`src/rtl/sdrio_pkg.sv`:
```
// Shared definitions for the SDR/DDR-PHY output serializers.
package sdrio_pkg;

    localparam logic OEN_DISABLED = 1'b1;

    function automatic bit ratio_legal(input int ratio);
        return (ratio == 2) || (ratio == 4) || (ratio == 8);
    endfunction

    function automatic int cnt_width(input int ratio);
        return $clog2(ratio);
    endfunction

endpackage

```
`src/rtl/sdrio_oser_lane.sv`:
```
// One serializer lane: captures a RATIO-bit word on the update edge and rotates it out LSB-first.
module sdrio_oser_lane #(
    parameter int               RATIO      = 4,
    parameter logic [RATIO-1:0] RESET_WORD = '0,
    parameter logic [RATIO-1:0] IDLE_WORD  = '0
) (
    input  logic             geclk_ol,
    input  logic             rst,
    input  logic             capture,
    input  logic             en,
    input  logic [RATIO-1:0] word,
    output logic             q
);

    logic [RATIO-1:0] sreg_d;
    logic [RATIO-1:0] sreg_q;

    // Rotating rather than shifting in zeros keeps the pattern intact while the word boundary is held by a bitslip.
    always_comb begin
        sreg_d = {sreg_q[0], sreg_q[RATIO-1:1]};
        if (capture) begin
            sreg_d = en ? word : IDLE_WORD;
        end
    end

    always_ff @(posedge geclk_ol or posedge rst) begin
        if (rst) begin
            sreg_q <= RESET_WORD;
        end else begin
            sreg_q <= sreg_d;
        end
    end

    assign q = sreg_q[0];

endmodule

```
`src/rtl/sdrio_oser_xn.sv`:
```
// N:1 output serializer for a group of DQ lanes plus a shared output-enable lane,
// with align restart, runtime bitslip and idle-word substitution.
module sdrio_oser_xn
    import sdrio_pkg::*;
#(
    parameter int   LANES     = 8,
    parameter int   RATIO     = 4,
    parameter int   UPD_PHASE = 2,
    parameter logic IDLE_T    = 1'b1
) (
    input  logic                          geclk_ol,
    input  logic                          rst,
    input  logic                          en,
    input  logic                          align_ol,
    input  logic                          bitslip,
    input  logic [LANES*RATIO-1:0]        d,
    input  logic [RATIO-1:0]              t,
    output logic [LANES-1:0]              q_d,
    output logic                          q_t,
    output logic                          upd,
    output logic [cnt_width(RATIO)-1:0]   slip_cnt
);

    localparam int CNT_W = cnt_width(RATIO);

    if (!ratio_legal(RATIO) || (UPD_PHASE < 0) || (UPD_PHASE >= RATIO)) begin : g_param_check
        $error("sdrio_oser_xn: RATIO must be 2/4/8 and UPD_PHASE must be 0..RATIO-1");
    end

    logic [CNT_W-1:0] cnt_d;
    logic [CNT_W-1:0] cnt_q;
    logic [CNT_W-1:0] slip_cnt_d;
    logic [CNT_W-1:0] slip_cnt_q;
    logic             upd_d;
    logic             upd_q;
    logic             capture;

    // Align overrides bitslip; a bitslip only freezes the counter, so capture on the current cycle is unaffected.
    always_comb begin
        capture    = (cnt_q == CNT_W'(UPD_PHASE));
        upd_d      = capture;
        cnt_d      = (cnt_q == CNT_W'(RATIO - 1)) ? '0 : cnt_q + CNT_W'(1);
        slip_cnt_d = slip_cnt_q;
        if (align_ol) begin
            cnt_d      = '0;
            slip_cnt_d = '0;
        end else if (bitslip) begin
            cnt_d      = cnt_q;
            slip_cnt_d = slip_cnt_q + CNT_W'(1);
        end
    end

    always_ff @(posedge geclk_ol or posedge rst) begin
        if (rst) begin
            cnt_q      <= '0;
            slip_cnt_q <= '0;
            upd_q      <= 1'b0;
        end else begin
            cnt_q      <= cnt_d;
            slip_cnt_q <= slip_cnt_d;
            upd_q      <= upd_d;
        end
    end

    for (genvar k = 0; k < LANES; k++) begin : g_data_lane
        sdrio_oser_lane #(
            .RATIO      (RATIO),
            .RESET_WORD ('0),
            .IDLE_WORD  ('0)
        ) u_lane (
            .geclk_ol (geclk_ol),
            .rst      (rst),
            .capture  (capture),
            .en       (en),
            .word     (d[k*RATIO +: RATIO]),
            .q        (q_d[k])
        );
    end

    sdrio_oser_lane #(
        .RATIO      (RATIO),
        .RESET_WORD ({RATIO{OEN_DISABLED}}),
        .IDLE_WORD  ({RATIO{IDLE_T}})
    ) u_oen_lane (
        .geclk_ol (geclk_ol),
        .rst      (rst),
        .capture  (capture),
        .en       (en),
        .word     (t),
        .q        (q_t)
    );

    assign upd      = upd_q;
    assign slip_cnt = slip_cnt_q;

endmodule
```
`config.mk`:
```
export PLATFORM = ihp-sg13g2
export DESIGN_NAME = sdrio_oser_xn
export DESIGN_NICKNAME = d
export VERILOG_FILES = /design/src/rtl/sdrio_pkg.sv /design/src/rtl/sdrio_oser_lane.sv /design/src/rtl/sdrio_oser_xn.sv
export SDC_FILE = /design/constraint.sdc
export NUM_CORES = 1
export LEC_CHECK = 0
export BUFFER_PORTS_ARGS = -buffer_cell sg13g2_buf_2
export CAP_MARGIN = 20
export CORE_AREA = 24 24 110 113
export CTS_CLUSTER_SIZE = 5
export DETAILED_ROUTE_END_ITERATION = 8
export DIE_AREA = 0 0 134 137
export GPL_ROUTABILITY_DRIVEN = 0
export PLACE_DENSITY = 0.76
export SLEW_MARGIN = 20
export SYNTH_ARGS = -nofsm -noshare
export SYNTH_HDL_FRONTEND = slang
export SYNTH_SLANG_ARGS = --single-unit
```
`constraint.sdc`:
```
create_clock -name geclk_ol -period 1.25 [get_ports geclk_ol]
set_clock_uncertainty 0.2 [all_clocks]
set_input_delay 0.25 -clock geclk_ol [delete_from_list [all_inputs] [get_ports geclk_ol]]
set_output_delay 0.25 -clock geclk_ol [all_outputs]
set_load 0.1 [all_outputs]
```
* After elaboration in Yosys (flattened, before gate mapping)
Cells that the tools add are included.
Cells by class: $add $sub $neg 2, equal/unequal tests 3, muxes and demuxes 23, reductions and logical operators 1
Operators by type and width (number):
- $mux W4 | 18
- $mux W2 | 5
- $add A2 B1 Y2 const B | 2
- $eq A2 B2 Y1 const B | 2
- $ne A2 B2 Y1 const B | 1
- $reduce_bool A2 Y1 | 1
Storage, ports and cells: register bits after elaboration 41, input port bits 41, logic and storage cells 41

* Longest topological paths before layout
Gate-level depths: netlist (run 1).
depth after elaboration 4, gate-level depth with buffers 4, mapped depth without buffers 2

* By module
Synthesis (run 1) repeated with hierarchy kept, for this count alone.
Unflattened totals: cells, all modules 170, area total of the unflattened synthesis 3044.6 um^2
Modules (own cells, without submodules):
- sdrio_oser_lane (g_data_lane[0].u_lane ...) | instances 8, cells an instance 17, area an instance 295.7 um^2
- sdrio_oser_xn | instances 1, cells an instance 19, area an instance 388.3 um^2
- sdrio_oser_lane (u_oen_lane) | instances 1, cells an instance 15, area an instance 290.3 um^2

* Worst setup path after synthesis (run 1)
Ideal clock, no wire load.
path kind register to register, from register slip_cnt_q[0], in the netlist slip_cnt[0], to register slip_cnt_q[1], in the netlist slip_cnt[1], arrival time 728 ps, data required time 932 ps, slack 204 ps, stages on the path, launching flop included 3, buffers on the path 0, clock period less this slack 1046 ps, path through dfrbpq_1 nand2_1 mux2_1
On the way: cells in the longest elaborated chain, start to end 3
RTL lines:
- start, declared | RTL line sdrio_oser_xn.sv:33 | logic [CNT_W-1:0] slip_cnt_q;
- start signal, assigned | RTL line sdrio_oser_xn.sv:60 | slip_cnt_q <= slip_cnt_d;
- $add A2 B1 Y2 | RTL line sdrio_oser_xn.sv:49 | slip_cnt_d = slip_cnt_q + CNT_W'(1);
- $mux W2 | RTL line sdrio_oser_xn.sv:47 | end else if (bitslip) begin
- $mux W2 | RTL line sdrio_oser_xn.sv:44 | if (align_ol) begin
Every way passes these cells. The select of a mux whose other input is x is not followed. A chain may end at the register's enable or synchronous reset.

* Final worst setup path (run 1)
from register cnt_q[1], to register g_data_lane[0].u_lane.sreg_q[1]
On the way: cells in the longest elaborated chain, start to end 2
RTL lines:
- start, declared | RTL line sdrio_oser_xn.sv:31 | logic [CNT_W-1:0] cnt_q;
- start signal, assigned | RTL line sdrio_oser_xn.sv:59 | cnt_q <= cnt_d;
- $eq A2 B2 Y1 | RTL line sdrio_oser_xn.sv:40 | capture = (cnt_q == CNT_W'(UPD_PHASE));
- $mux W4 | RTL line sdrio_oser_lane.sv:21 | if (capture) begin
- named net g_data_lane[0].u_lane.sreg_d[1] | RTL line sdrio_oser_lane.sv:15 | logic [RATIO-1:0] sreg_d;
- end signal, assigned | RTL line sdrio_oser_lane.sv:30 | sreg_q <= sreg_d;
- end, declared | RTL line sdrio_oser_lane.sv:16 | logic [RATIO-1:0] sreg_q;
The timed path passes the listed nets, and every way through them passes these cells.

==> impl_metrics.csv, run 1 <==
group,metric,value,unit
run_status,outcome,"finished clean",
yosys,synth_xor_area_frac,0.004251,
yosys,synth.avg_cell_area,23.71,um2
global_route,grt_first_pass_wirelength,9223,um
finish,n_antenna_cell,0,
drt,ant_nets,0,
global_route,overflow,0,
clocking,root_buffer,"buf_4",
yosys,seq_area_frac_synth,0.5882,
sta,finalSetupTns,0,ps
job,drv_cap,0,
sta,post-route-min-period,1139,ps
sta,finalCritPeriodShare,0.9116,
yosys,synthDistinctLibCells,15,
sta,slew_headroom,0.9072,
power_and_ir_drop,cellPowerDensity,909.5,nW/um2
drt,first_iter_violations,59,
clocking,cts_tree,"built",
critical_path,critPathRequiredTime,1160,ps
power_and_ir_drop,p_total,3.634,mW
clocking,clk_latency,230,ps
clocking,cts_max_level,3,
critical_path,r2r_setup_slack,110,ps
yosys,yosysTopAreaCellShare,0.5882,
global_route,use_metal2,0.1162,
clocking,cts_hold_buf,1,
die,die_y,137,um
yosys,synthSimpleGateAreaFrac,0.1211,
drt,dr.pass1.iters,3,
sta,rsz0062_at_grt,"no",
die,die_area,18360,um2
min_path,hp-class,"primary input to register",
critical_path,startpoint_type,"register",
die,tap-cell-count,0,
drt,routedWlPerCell,27.64,um
yosys,synth_comb_area_leader,"multiplexers",
global_route,grt_usage,0.04758,
yosys,yosysMostFrequentCell,"dfrbpq_1",
sta,setup_viol,0,
critical_path,critPathKind,"register to register",
sta,drv_fanout,0,
yosys,syn_area,3415,um2
critical_path,path_max_fanout,8,
clocking,clockBufferDepth,2,
sta,final-max-slew-violation-count,0,
global_route,metal3_usage,0.07773,
global_route,grt_max_degree,9,
yosys,syn_nets,185,
sta,layout_setup_ws,110.6,ps
clocking,cts_resized,0,
placed_design,dp_hpwl,4854,um
power_and_ir_drop,irDropWorstVdd,3.770,mV
yosys,synthCells,144,
die,io_pins,53,
power_and_ir_drop,power_leakage,219.8,nW
die,die_width,134,um
yosys,synth_compound_area_frac,0,
global_route,grt_pass1_vias,1330,
die,coreArea,7145,um2
clocking,numCtsBuffers,9,
clocking,clk_pin_slew,40,ps
critical_path,cp-end-kind,"register",
die,rows,22,
yosys,synth-seq-cells,41,
finish,nFillCells,402,
yosys,synth_largest_area_cell,"dfrbpq_1",
clocking,cts_setup_buffers,0,
yosys,synth_common_cells,"dfrbpq_1, and2_1, mux2_1",
drt,metal3_length,2780,um
finish,area_delta_synth_final,17.00,%
global_route,antenna_found_initial,0,
drt,wl,5997,um
yosys,muxShareOfSynthArea,0.2056,
finish,drive_above_1_share,0.3548,
placed_design,dp_cells,200,
drt,wl_metal2,3178,um
global_route,metal4_usage,0,
sta,timing.fmax,877.6,MHz
die,start_util,0.4779,
drt,wl_metal4,38,um
drt,remaining_drc_errors,0,
critical_path,crit_arrival,1050,ps
drt,vias,1144,
yosys,ys.flop_type,"dfrbpq_1",
finish,final_nets,253,
clocking,clkSinkCount,41,
finish,stdcell_count,217,
yosys,synth_warnings,1,
sta,hold_violations,0,
placed_design,io_buffers,52,
global_route,grt_busiest_layer,"Metal2",
sta,worstMarginPinSlew,232.8,ps
yosys,synth.area.top_cells,"dfrbpq_1, mux2_1, and2_1",
placed_design,pre_cts_ws,95.62,ps
drt,vias_per_cell,5.272,
[metal layers]
layer / part of all wire / up-vias
Metal5: 0 / -
Metal4: 0.0063 / 0
Metal3: 0.46 / 12
Metal2: 0.53 / 497
Metal1: - / 635
[final cells by class]
class,instances,area (um2),share of cell area
clock inverters,7,38.10,0.009537
multi-input cells,85,1130,0.2829
flip-flops and latches,41,2009,0.5027
inverters,2,12.70,0.003179
repair buffers,73,675.0,0.1689
clock buffers,9,130.6,0.03270
[critical path, stage by stage (launching register included)]
cell and delay (ps):
dfrbpq_1 200, nor2b_2 130, buf_2 140, buf_2 160
mux2_1 190
[sequential cells by signal, summed over array words and instances (netlist names)]
name / flops
cnt_q: 2
g_data_lane.u_lane.sreg_q: 32
upd: 1
slip_cnt: 2
u_oen_lane.sreg_q: 4
[final timing paths]
| check | startpoint | end | cells past startpoint |
|---|---|---|---|
| worst max register to register | cnt_q[1] | g_data_lane[0].u_lane.sreg_q[1] | 4 |
| min in group asynchronous | rst | u_oen_lane.sreg_q[3] | 2 |
| worst min register to register | g_data_lane[3].u_lane.sreg_q[3] | g_data_lane[3].u_lane.sreg_q[2] | 1 |
| worst max-delay path | cnt_q[1] | g_data_lane[0].u_lane.sreg_q[1] | 4 |
| max in group asynchronous | rst | g_data_lane[3].u_lane.sreg_q[0] | 4 |
| worst min-delay path | bitslip | slip_cnt[0] | 3 |
[power breakdown]
| part | switching, mW | internal (mW) |
|---|---|---|
| sequential | 0.0799 | 2.23 |
| clock | 0.300 | 0.281 |
| combinational | 0.441 | 0.303 |
| total | 0.821 | 2.81 |
[layout by cell type (no fill, tap or decap), types with 2 or more instances in the layout]
cell / n
nor2_1: 3
buf_2: 57
and2_1: 32
buf_8: 2
mux2_2: 7
dfrbpq_1: 41
nor2b_1: 8
inv_1: 8
buf_1: 13
buf_4: 9
mux2_1: 31
[metrics by stage]
step	util	hold WS [ps]	area, um2
2_1_floorplan	-	88.67	3417
3_3_place_gp	0.5333	92.06	3810
3_5_place_dp	0.5333	92.73	3810
4_1_cts	0.5592	16.38	3995
5_1_grt	0.5592	7.467	3995
6_report	0.5592	27.57	3995
[cells by family (layout without fill, tap and decap cells)]
family / count (synthesis) / count (layout)
flops: 41 / 41
mux: 38 / 38
simple gates: 46 / 46
xor+xnor: 1 / 1
buf+inv: 18 / 91
No activity file was read; power rests on OpenSTA's default activity.
==> run 2, diff against run 1 <==
CORE_AREA = 24 24 107 110   (was 24 24 110 113)
DIE_AREA = 0 0 131 134   (was 0 0 134 137)
GPL_TIMING_DRIVEN = 0   (was default)
PLACE_DENSITY = 0.75   (was 0.76)
SLEW_MARGIN = 15   (was 20)
SYNTH_HIERARCHICAL = 1   (was default)
==> run 2 against run 1 <==
Net effect: the run now ends with hold timing unresolved; first-iteration DRC count is 5.1% lower; combinational power grew 11%; via count increased by 27%; critical endpoint is now g_data_lane[2].u_lane/sreg_q[3]; cell count grew 35%; power increased by 3.7%; area after synthesis is 11% lower.
==> impl_metrics.csv, run 2 <==
group,metric,value,unit
finish,final_common_cell,"buf_2",
yosys,synth_common_cells,"inv_1, dfrbpq_1, o21ai_1",
yosys,seq_area_frac_synth,0.6597,
yosys,synth.area.top_cells,"dfrbpq_1, o21ai_1, nand3_1",
drt,wl_metal2,3582,um
run_status,violations,"hold timing",
finish,nFillCells,331,
drt,metal3_length,2956,um
yosys,syn_area,3045,um2
drt,remaining_drc_errors,0,
clocking,clkSinkCount,41,
drt,routed.top_layer,"Metal4",
drt,ant_nets,0,
power_and_ir_drop,power_leakage,185.3,nW
finish,stdcell_count,292,
critical_path,crit_buf_inv,3,
sta,layout_setup_ws,64.80,ps
sta,whs,-1.569,ps
yosys,synth.avg_cell_area,17.91,um2
power_and_ir_drop,switchingPower,933.8,uW
finish,drive_above_1_share,0.2466,
critical_path,startpoint_type,"register",
sta,drv_fanout,0,
power_and_ir_drop,combPwrFrac,0.219,
drt,vias,1453,
die,rows,22,
critical_path,max_stage_delay,200,ps
placed_design,pre_cts_ws,-164.4,ps
die,io_pins,53,
run_status,outcome,"complete, but fails checks",
yosys,yosysTopAreaCellShare,0.6597,
sta,finalCritPeriodShare,0.9482,
power_and_ir_drop,p_clk_frac,0.157,
clocking,root_buffer,"buf_4",
yosys,synth-seq-cells,41,
die,start_util,0.4434,
clocking,cts_tree,"built",
finish,final_area,4474,um2
sta,final-max-slew-violation-count,0,
finish,largest_reg_flops,32,
global_route,grt_usage,0.05343,
sta,hold_violations,2,
sta,finalSetupTns,0,ps
power_and_ir_drop,cell_internal_pwr,2.834,mW
critical_path,critPathKind,"register to register",
global_route,grt_max_degree,9,
placed_design,io_buffers,52,
drt,vias_per_cell,4.976,
die,die_y,134,um
finish,final_nets,328,
sta,post-route-min-period,1185,ps
finish,n_antenna_cell,0,
drt,routedWlPerCell,22.48,um
drt,wl,6563,um
yosys,synthCells,170,
power_and_ir_drop,seqPwrFrac,0.624,
global_route,grt_first_pass_wirelength,10040,um
critical_path,cpMaxStageDelayCell,"dfrbpq_1",
placed_design,place_area,3658,um2
yosys,synthDistinctLibCells,13,
drt,first_iter_violations,56,
sta,slew_headroom,0.9109,
finish,regMostFlops,"g_data_lane.u_lane/sreg_q",
clocking,clk_latency,230,ps
clocking,numCtsBuffers,9,
global_route,overflow,0,
die,die_area,17550,um2
placed_design,dp_hpwl,4779,um
power_and_ir_drop,p_sw_frac,0.2478,
finish,area_delta_synth_final,46.96,%
critical_path,path_max_fanout,8,
critical_path,critPathRequiredTime,1160,ps
yosys,synth_warnings,12,
power_and_ir_drop,irDropWorstVdd,6.550,mV
yosys,syn_nets,211,
finish,reg_top3,"g_data_lane.u_lane/sreg_q x32, u_oen_lane/sreg_q x4",
clocking,clk_pin_slew,40,ps
finish,final_cell_mix,"buf_2, inv_1, dfrbpq_1, o21ai_1, dlygate4sd3_1",
power_and_ir_drop,cellPowerDensity,842.1,nW/um2
critical_path,crit_arrival,1090,ps
critical_path,crit_family,"buffers and inverters",
drt,wl_metal4,24,um
die,die_width,131,um
sta,worstMarginPinSlew,223.3,ps
critical_path,crit_chain,"nor2b_2 -> buf_8 -> buf_1 -> buf_4 -> nand3_1 -> o21ai_1",
job,drv_cap,0,
die,tap-cell-count,0,
sta,setup_viol,0,
yosys,yosysMostFrequentCell,"inv_1",
die,coreArea,6866,um2
sta,rsz0062_at_grt,"yes",
yosys,synth_largest_area_cell,"dfrbpq_1",
sta,timing.fmax,843.7,MHz
yosys,ys.flop_type,"dfrbpq_1",
global_route,grt_pass1_vias,1568,
drt,dr.pass1.iters,4,
clocking,cts_max_level,3,
critical_path,cp-end-kind,"register",
min_path,hp-class,"primary input to register",
placed_design,dp_cells,241,
global_route,antenna_found_initial,0,
clocking,clockBufferDepth,2,
==> run 2: changes by cell type in the layout (fill, tap and decap cells not counted), moves of 4 or more <==
cell           previous run  this run
nor2b_1                   8         3
nand2b_1                  0         4
nand3_1                   0        32
inv_1                     8        50
mux2_2                    7         0
and2_1                   32         0
mux2_1                   31         2
dlygate4sd3_1             1        34
buf_4                     9        14
buf_2                    57        52
o21ai_1                   0        36
==> run 2: worst reg2reg max path, delay by kind of cell (launching register included) <==
| kind | cells | stage delay (ps) |
|---|---|---|
| AO/OA/AOI/OAI | 1 | 50 |
| buffers and inverters | 3 | 370 |
| flip-flops | 1 | 200 |
| AND/OR/NAND/NOR | 2 | 250 |
==> run 2: through the flow <==
stage               utilization  total power, mW
floorplan                     -            2.905
global placement         0.5127            3.095
detailed placement       0.5328            3.123
CTS                      0.6401            3.776
global route             0.6517            3.925
finish                   0.6517            3.768
==> run 2: what timing repair did <==
| action | 4_1_cts | 5_1_grt |
|---|---|---|
| hold buffers | 34 | 0 |
| resized for setup | 7 | 8 |
| setup endpoints to repair | 14 | 18 |
| endpoints found under the hold margin | 35 | 0 |
| setup buffers | 0 | 2 |
==> run 2: area by class of cell <==
class / instances / area (um2) / share of cell area
sequential: 41 / 2009 / 0.4489
timing repair buffer: 106 / 1257 / 0.2810
multi-input combinational: 86 / 805.6 / 0.1800
inverter: 43 / 234.1 / 0.05231
clock buffer: 9 / 130.6 / 0.02920
clock inverter: 7 / 38.10 / 0.008516
==> run 2: cells by family after synthesis <==
family / share of synthesized area
AOI/OAI and AO/OA: 0.1073
xor gates and xnor gates: 0.004768
buffers and inverters: 0.07688
DFF: 0.6597
muxes: 0.01192
and+or+nand+nor: 0.1395
==> run 2: worst paths after layout <==
kind / start / to / slack, ps / cells past startpoint
setup / recovery: cnt_q[1] / g_data_lane[2].u_lane/sreg_q[3] / 60 / 6
hold / removal: d[25] / g_data_lane[6].u_lane/sreg_q[1] / -2 / 3
setup reg to reg: cnt_q[1] / g_data_lane[2].u_lane/sreg_q[3] / 60 / 6
hold reg to reg: g_data_lane[3].u_lane/sreg_q[2] / g_data_lane[3].u_lane/sreg_q[1] / 80 / 2
max in group asynchronous: rst / cnt_q[1] / 450 / 3
min in group asynchronous: rst / g_data_lane[4].u_lane/sreg_q[0] / 130 / 2
==> run 2: power groups by stage <==
stage,Sequential [mW],Clock (mW),Combinational (mW)
2_1_floorplan,2.66,0,0.248
3_3_place_gp,2.37,0,0.730
3_5_place_dp,2.38,0,0.747
4_1_cts,2.36,0.602,0.819
5_1_grt,2.38,0.655,0.892
6_report,2.35,0.590,0.826
==> run 2: per-layer routing <==
layer | global-route usage | up-vias
Metal1 | - | 822
Metal2 | 0.1352 | 623
Metal3 | 0.08496 | 8
Metal4 | 0 | 0
Metal5 | 0 | -
==> run 3, diff against run 2 <==
ABC_CLOCK_PERIOD_IN_PS = 1250   (was default)
CELL_PAD_IN_SITES_DETAIL_PLACEMENT = 1   (was default)
CELL_PAD_IN_SITES_GLOBAL_PLACEMENT = 2   (was default)
CORE_AREA = 24 24 127 130   (was 24 24 107 110)
DIE_AREA = 0 0 151 154   (was 0 0 131 134)
PLACE_DENSITY = default   (was 0.75)
PLACE_DENSITY_LB_ADDON = 0.1   (was default)
SYNTH_HIERARCHICAL = default   (was 1)
==> run 3 against run 2 <==
Net effect: the flow now finishes without violations; critical path depth stayed put; register-to-register slack about the same; clock-buffer cell count did not move; setup slack better by 4.9 ps; via count is 20% lower; combinational power is 2.4% lower; first-iteration DRC count decreased by 54%; clock power up 3%; cell count down 23%; flip-flop and latch count unchanged.
==> impl_metrics.csv, run 3 (synthesized netlist as in run 1, its figures left out) <==
group,metric,value,unit
global_route,antenna_found_initial,0,
sta,timing.fmax,847.3,MHz
global_route,grt_pass1_vias,1429,
finish,stdcell_count,226,
critical_path,critPathRequiredTime,1170,ps
global_route,grt_first_pass_wirelength,10250,um
placed_design,dp_hpwl,5467,um
sta,finalCritPeriodShare,0.9442,
min_path,hold_end,"slip_cnt[0]",
global_route,overflow,0,
finish,largest_reg_flops,32,
drt,dr.pass1.iters,2,
drt,ant_nets,0,
clocking,clockBufferDepth,2,
drt,metal3_length,3111,um
critical_path,crit_chain,"nor2b_2 -> buf_8 -> buf_8 -> buf_16 -> buf_4 -> mux2_1",
die,die_area,23250,um2
min_path,hold_path_depth,3,
critical_path,r2r-start,"cnt_q[1]",
placed_design,dp_cells,209,
sta,rsz0062_at_grt,"no",
drt,first_iter_violations,26,
clocking,root_buffer,"buf_4",
sta,hold_violations,0,
die,coreArea,10480,um2
min_path,hp-start,"bitslip",
sta,drv_fanout,0,
clocking,clk_pin_slew,50,ps
finish,final_nets,262,
min_path,hp-class,"primary input to register",
clocking,clkSinkCount,41,
die,rows,27,
finish,regMostFlops,"g_data_lane.u_lane.sreg_q",
sta,final-max-slew-violation-count,0,
drt,wl,6946,um
global_route,grt_max_degree,9,
critical_path,crit_buf_inv,4,
critical_path,startpoint_type,"register",
drt,wl_metal2,3834,um
critical_path,ff2ff_path_depth,6,
finish,nFillCells,695,
drt,remaining_drc_errors,0,
placed_design,io_buffers,51,
finish,final_cell_mix,"buf_2, dfrbpq_1, and2_1, mux2_1, buf_1",
run_status,outcome,"finished clean",
job,drv_cap,0,
finish,reg_top3,"g_data_lane.u_lane.sreg_q x32, u_oen_lane.sreg_q x4",
die,tap-cell-count,0,
drt,vias_per_cell,5.142,
sta,finalSetupTns,0,ps
critical_path,r2r_setup_slack,70,ps
critical_path,critPathKind,"register to register",
finish,drive_above_1_share,0.3540,
clocking,cts_setup_buffers,0,
critical_path,path_max_fanout,8,
power_and_ir_drop,irDropWorstVdd,6.107,mV
drt,routed.top_layer,"Metal3",
die,start_util,0.3257,
finish,n_antenna_cell,0,
critical_path,cp-end-kind,"register",
critical_path,crit_arrival,1100,ps
clocking,cts_tree,"built",
sta,worstMarginPinSlew,243.3,ps
power_and_ir_drop,p_total,3.715,mW
finish,area_delta_synth_final,23.43,%
critical_path,cpMaxStageDelayCell,"dfrbpq_2",
clocking,numCtsBuffers,9,
sta,slew_headroom,0.9030,
finish,final_common_cell,"buf_2",
global_route,grt_usage,0.04267,
die,die_width,151,um
clocking,cts_max_level,3,
sta,post-route-min-period,1180,ps
critical_path,cpMostUsedCell,"buf_8",
critical_path,timing.rr.end,"g_data_lane[5].u_lane.sreg_q[1]",
power_and_ir_drop,power_leakage,404.7,nW
die,die_y,154,um
die,io_pins,53,
critical_path,crit_path_start,"cnt_q[1]",
drt,vias,1162,
power_and_ir_drop,cellPowerDensity,881.4,nW/um2
drt,routedWlPerCell,30.73,um
sta,setup_viol,0,
critical_path,crit_family,"buffers and inverters",
clocking,clk_latency,230,ps
drt,wl_metal4,0,um
critical_path,max_stage_delay,200,ps
run 3: cell count changes in the layout (fill, tap and decap cells not counted), sizes merged, moves of 9 or more:
cell,previous run,this run
inv,50,9
mux2,2,38
o21ai,36,0
dlygate4sd3,34,1
and2,0,32
nand3,32,0
buf,81,90
run 3: timing repair:
item | in CTS | in global routing
endpoints found under the hold margin | 2 | 0
endpoints found under the setup margin | 35 | 21
pin swaps | 0 | 0
hold buffers | 1 | 0
gates resized for setup | 9 | 2
cloned | 0 | 0
run 3: per-layer routing:
metal,GRT usage,up-vias
Metal1,-,656
Metal5,0,-
Metal2,0.1044,506
Metal4,0,0
Metal3,0.06959,0
run 3: worst max-delay path by stage:
stage,end,slack [ps],cells after the start
finish,g_data_lane[5].u_lane.sreg_q[1],70,6
floorplan,slip_cnt[1],200,2
global placement,g_data_lane[5].u_lane.sreg_q[0],40,2
detailed placement,u_oen_lane.sreg_q[3],-450,6
global route,g_data_lane[0].u_lane.sreg_q[0],5,6
CTS,g_data_lane[0].u_lane.sreg_q[3],20,6
run 3: where the power goes:
group	internal, mW	switching, mW
clock	0.281	0.326
combinational	0.349	0.457
sequential	2.23	0.0737
total	2.86	0.857
run 3: cell type report:
| class | count | area, um2 | share of cell area |
|---|---|---|---|
| plain buffers | 16 | 264.9 | 0.06285 |
| clock buffers | 9 | 130.6 | 0.03099 |
| clock inverters | 7 | 38.10 | 0.009040 |
| inverters | 2 | 12.70 | 0.003013 |
| multi-input cells | 85 | 1130 | 0.2682 |
| flip-flops and latches | 41 | 2010 | 0.4770 |
| repair buffers | 66 | 627.8 | 0.1489 |
run 3: per-stage QoR:
step                hold WS (ps)  setup slack, ps  utilization  cell area (um2)
floorplan                  88.67            203.7            -             3417
global route               18.25            5.485       0.4020             4215
global placement           90.88            40.23       0.3700             3879
CTS                        37.60            19.75       0.4010             4204
detailed placement         92.90           -450.1       0.3797             3981
finish                     41.71            69.74       0.4020             4215
run 3: tightest hold or removal path, stage by stage:
cell and delay (ps):
buf_2 80, xnor2_1 90, nor2_1 30
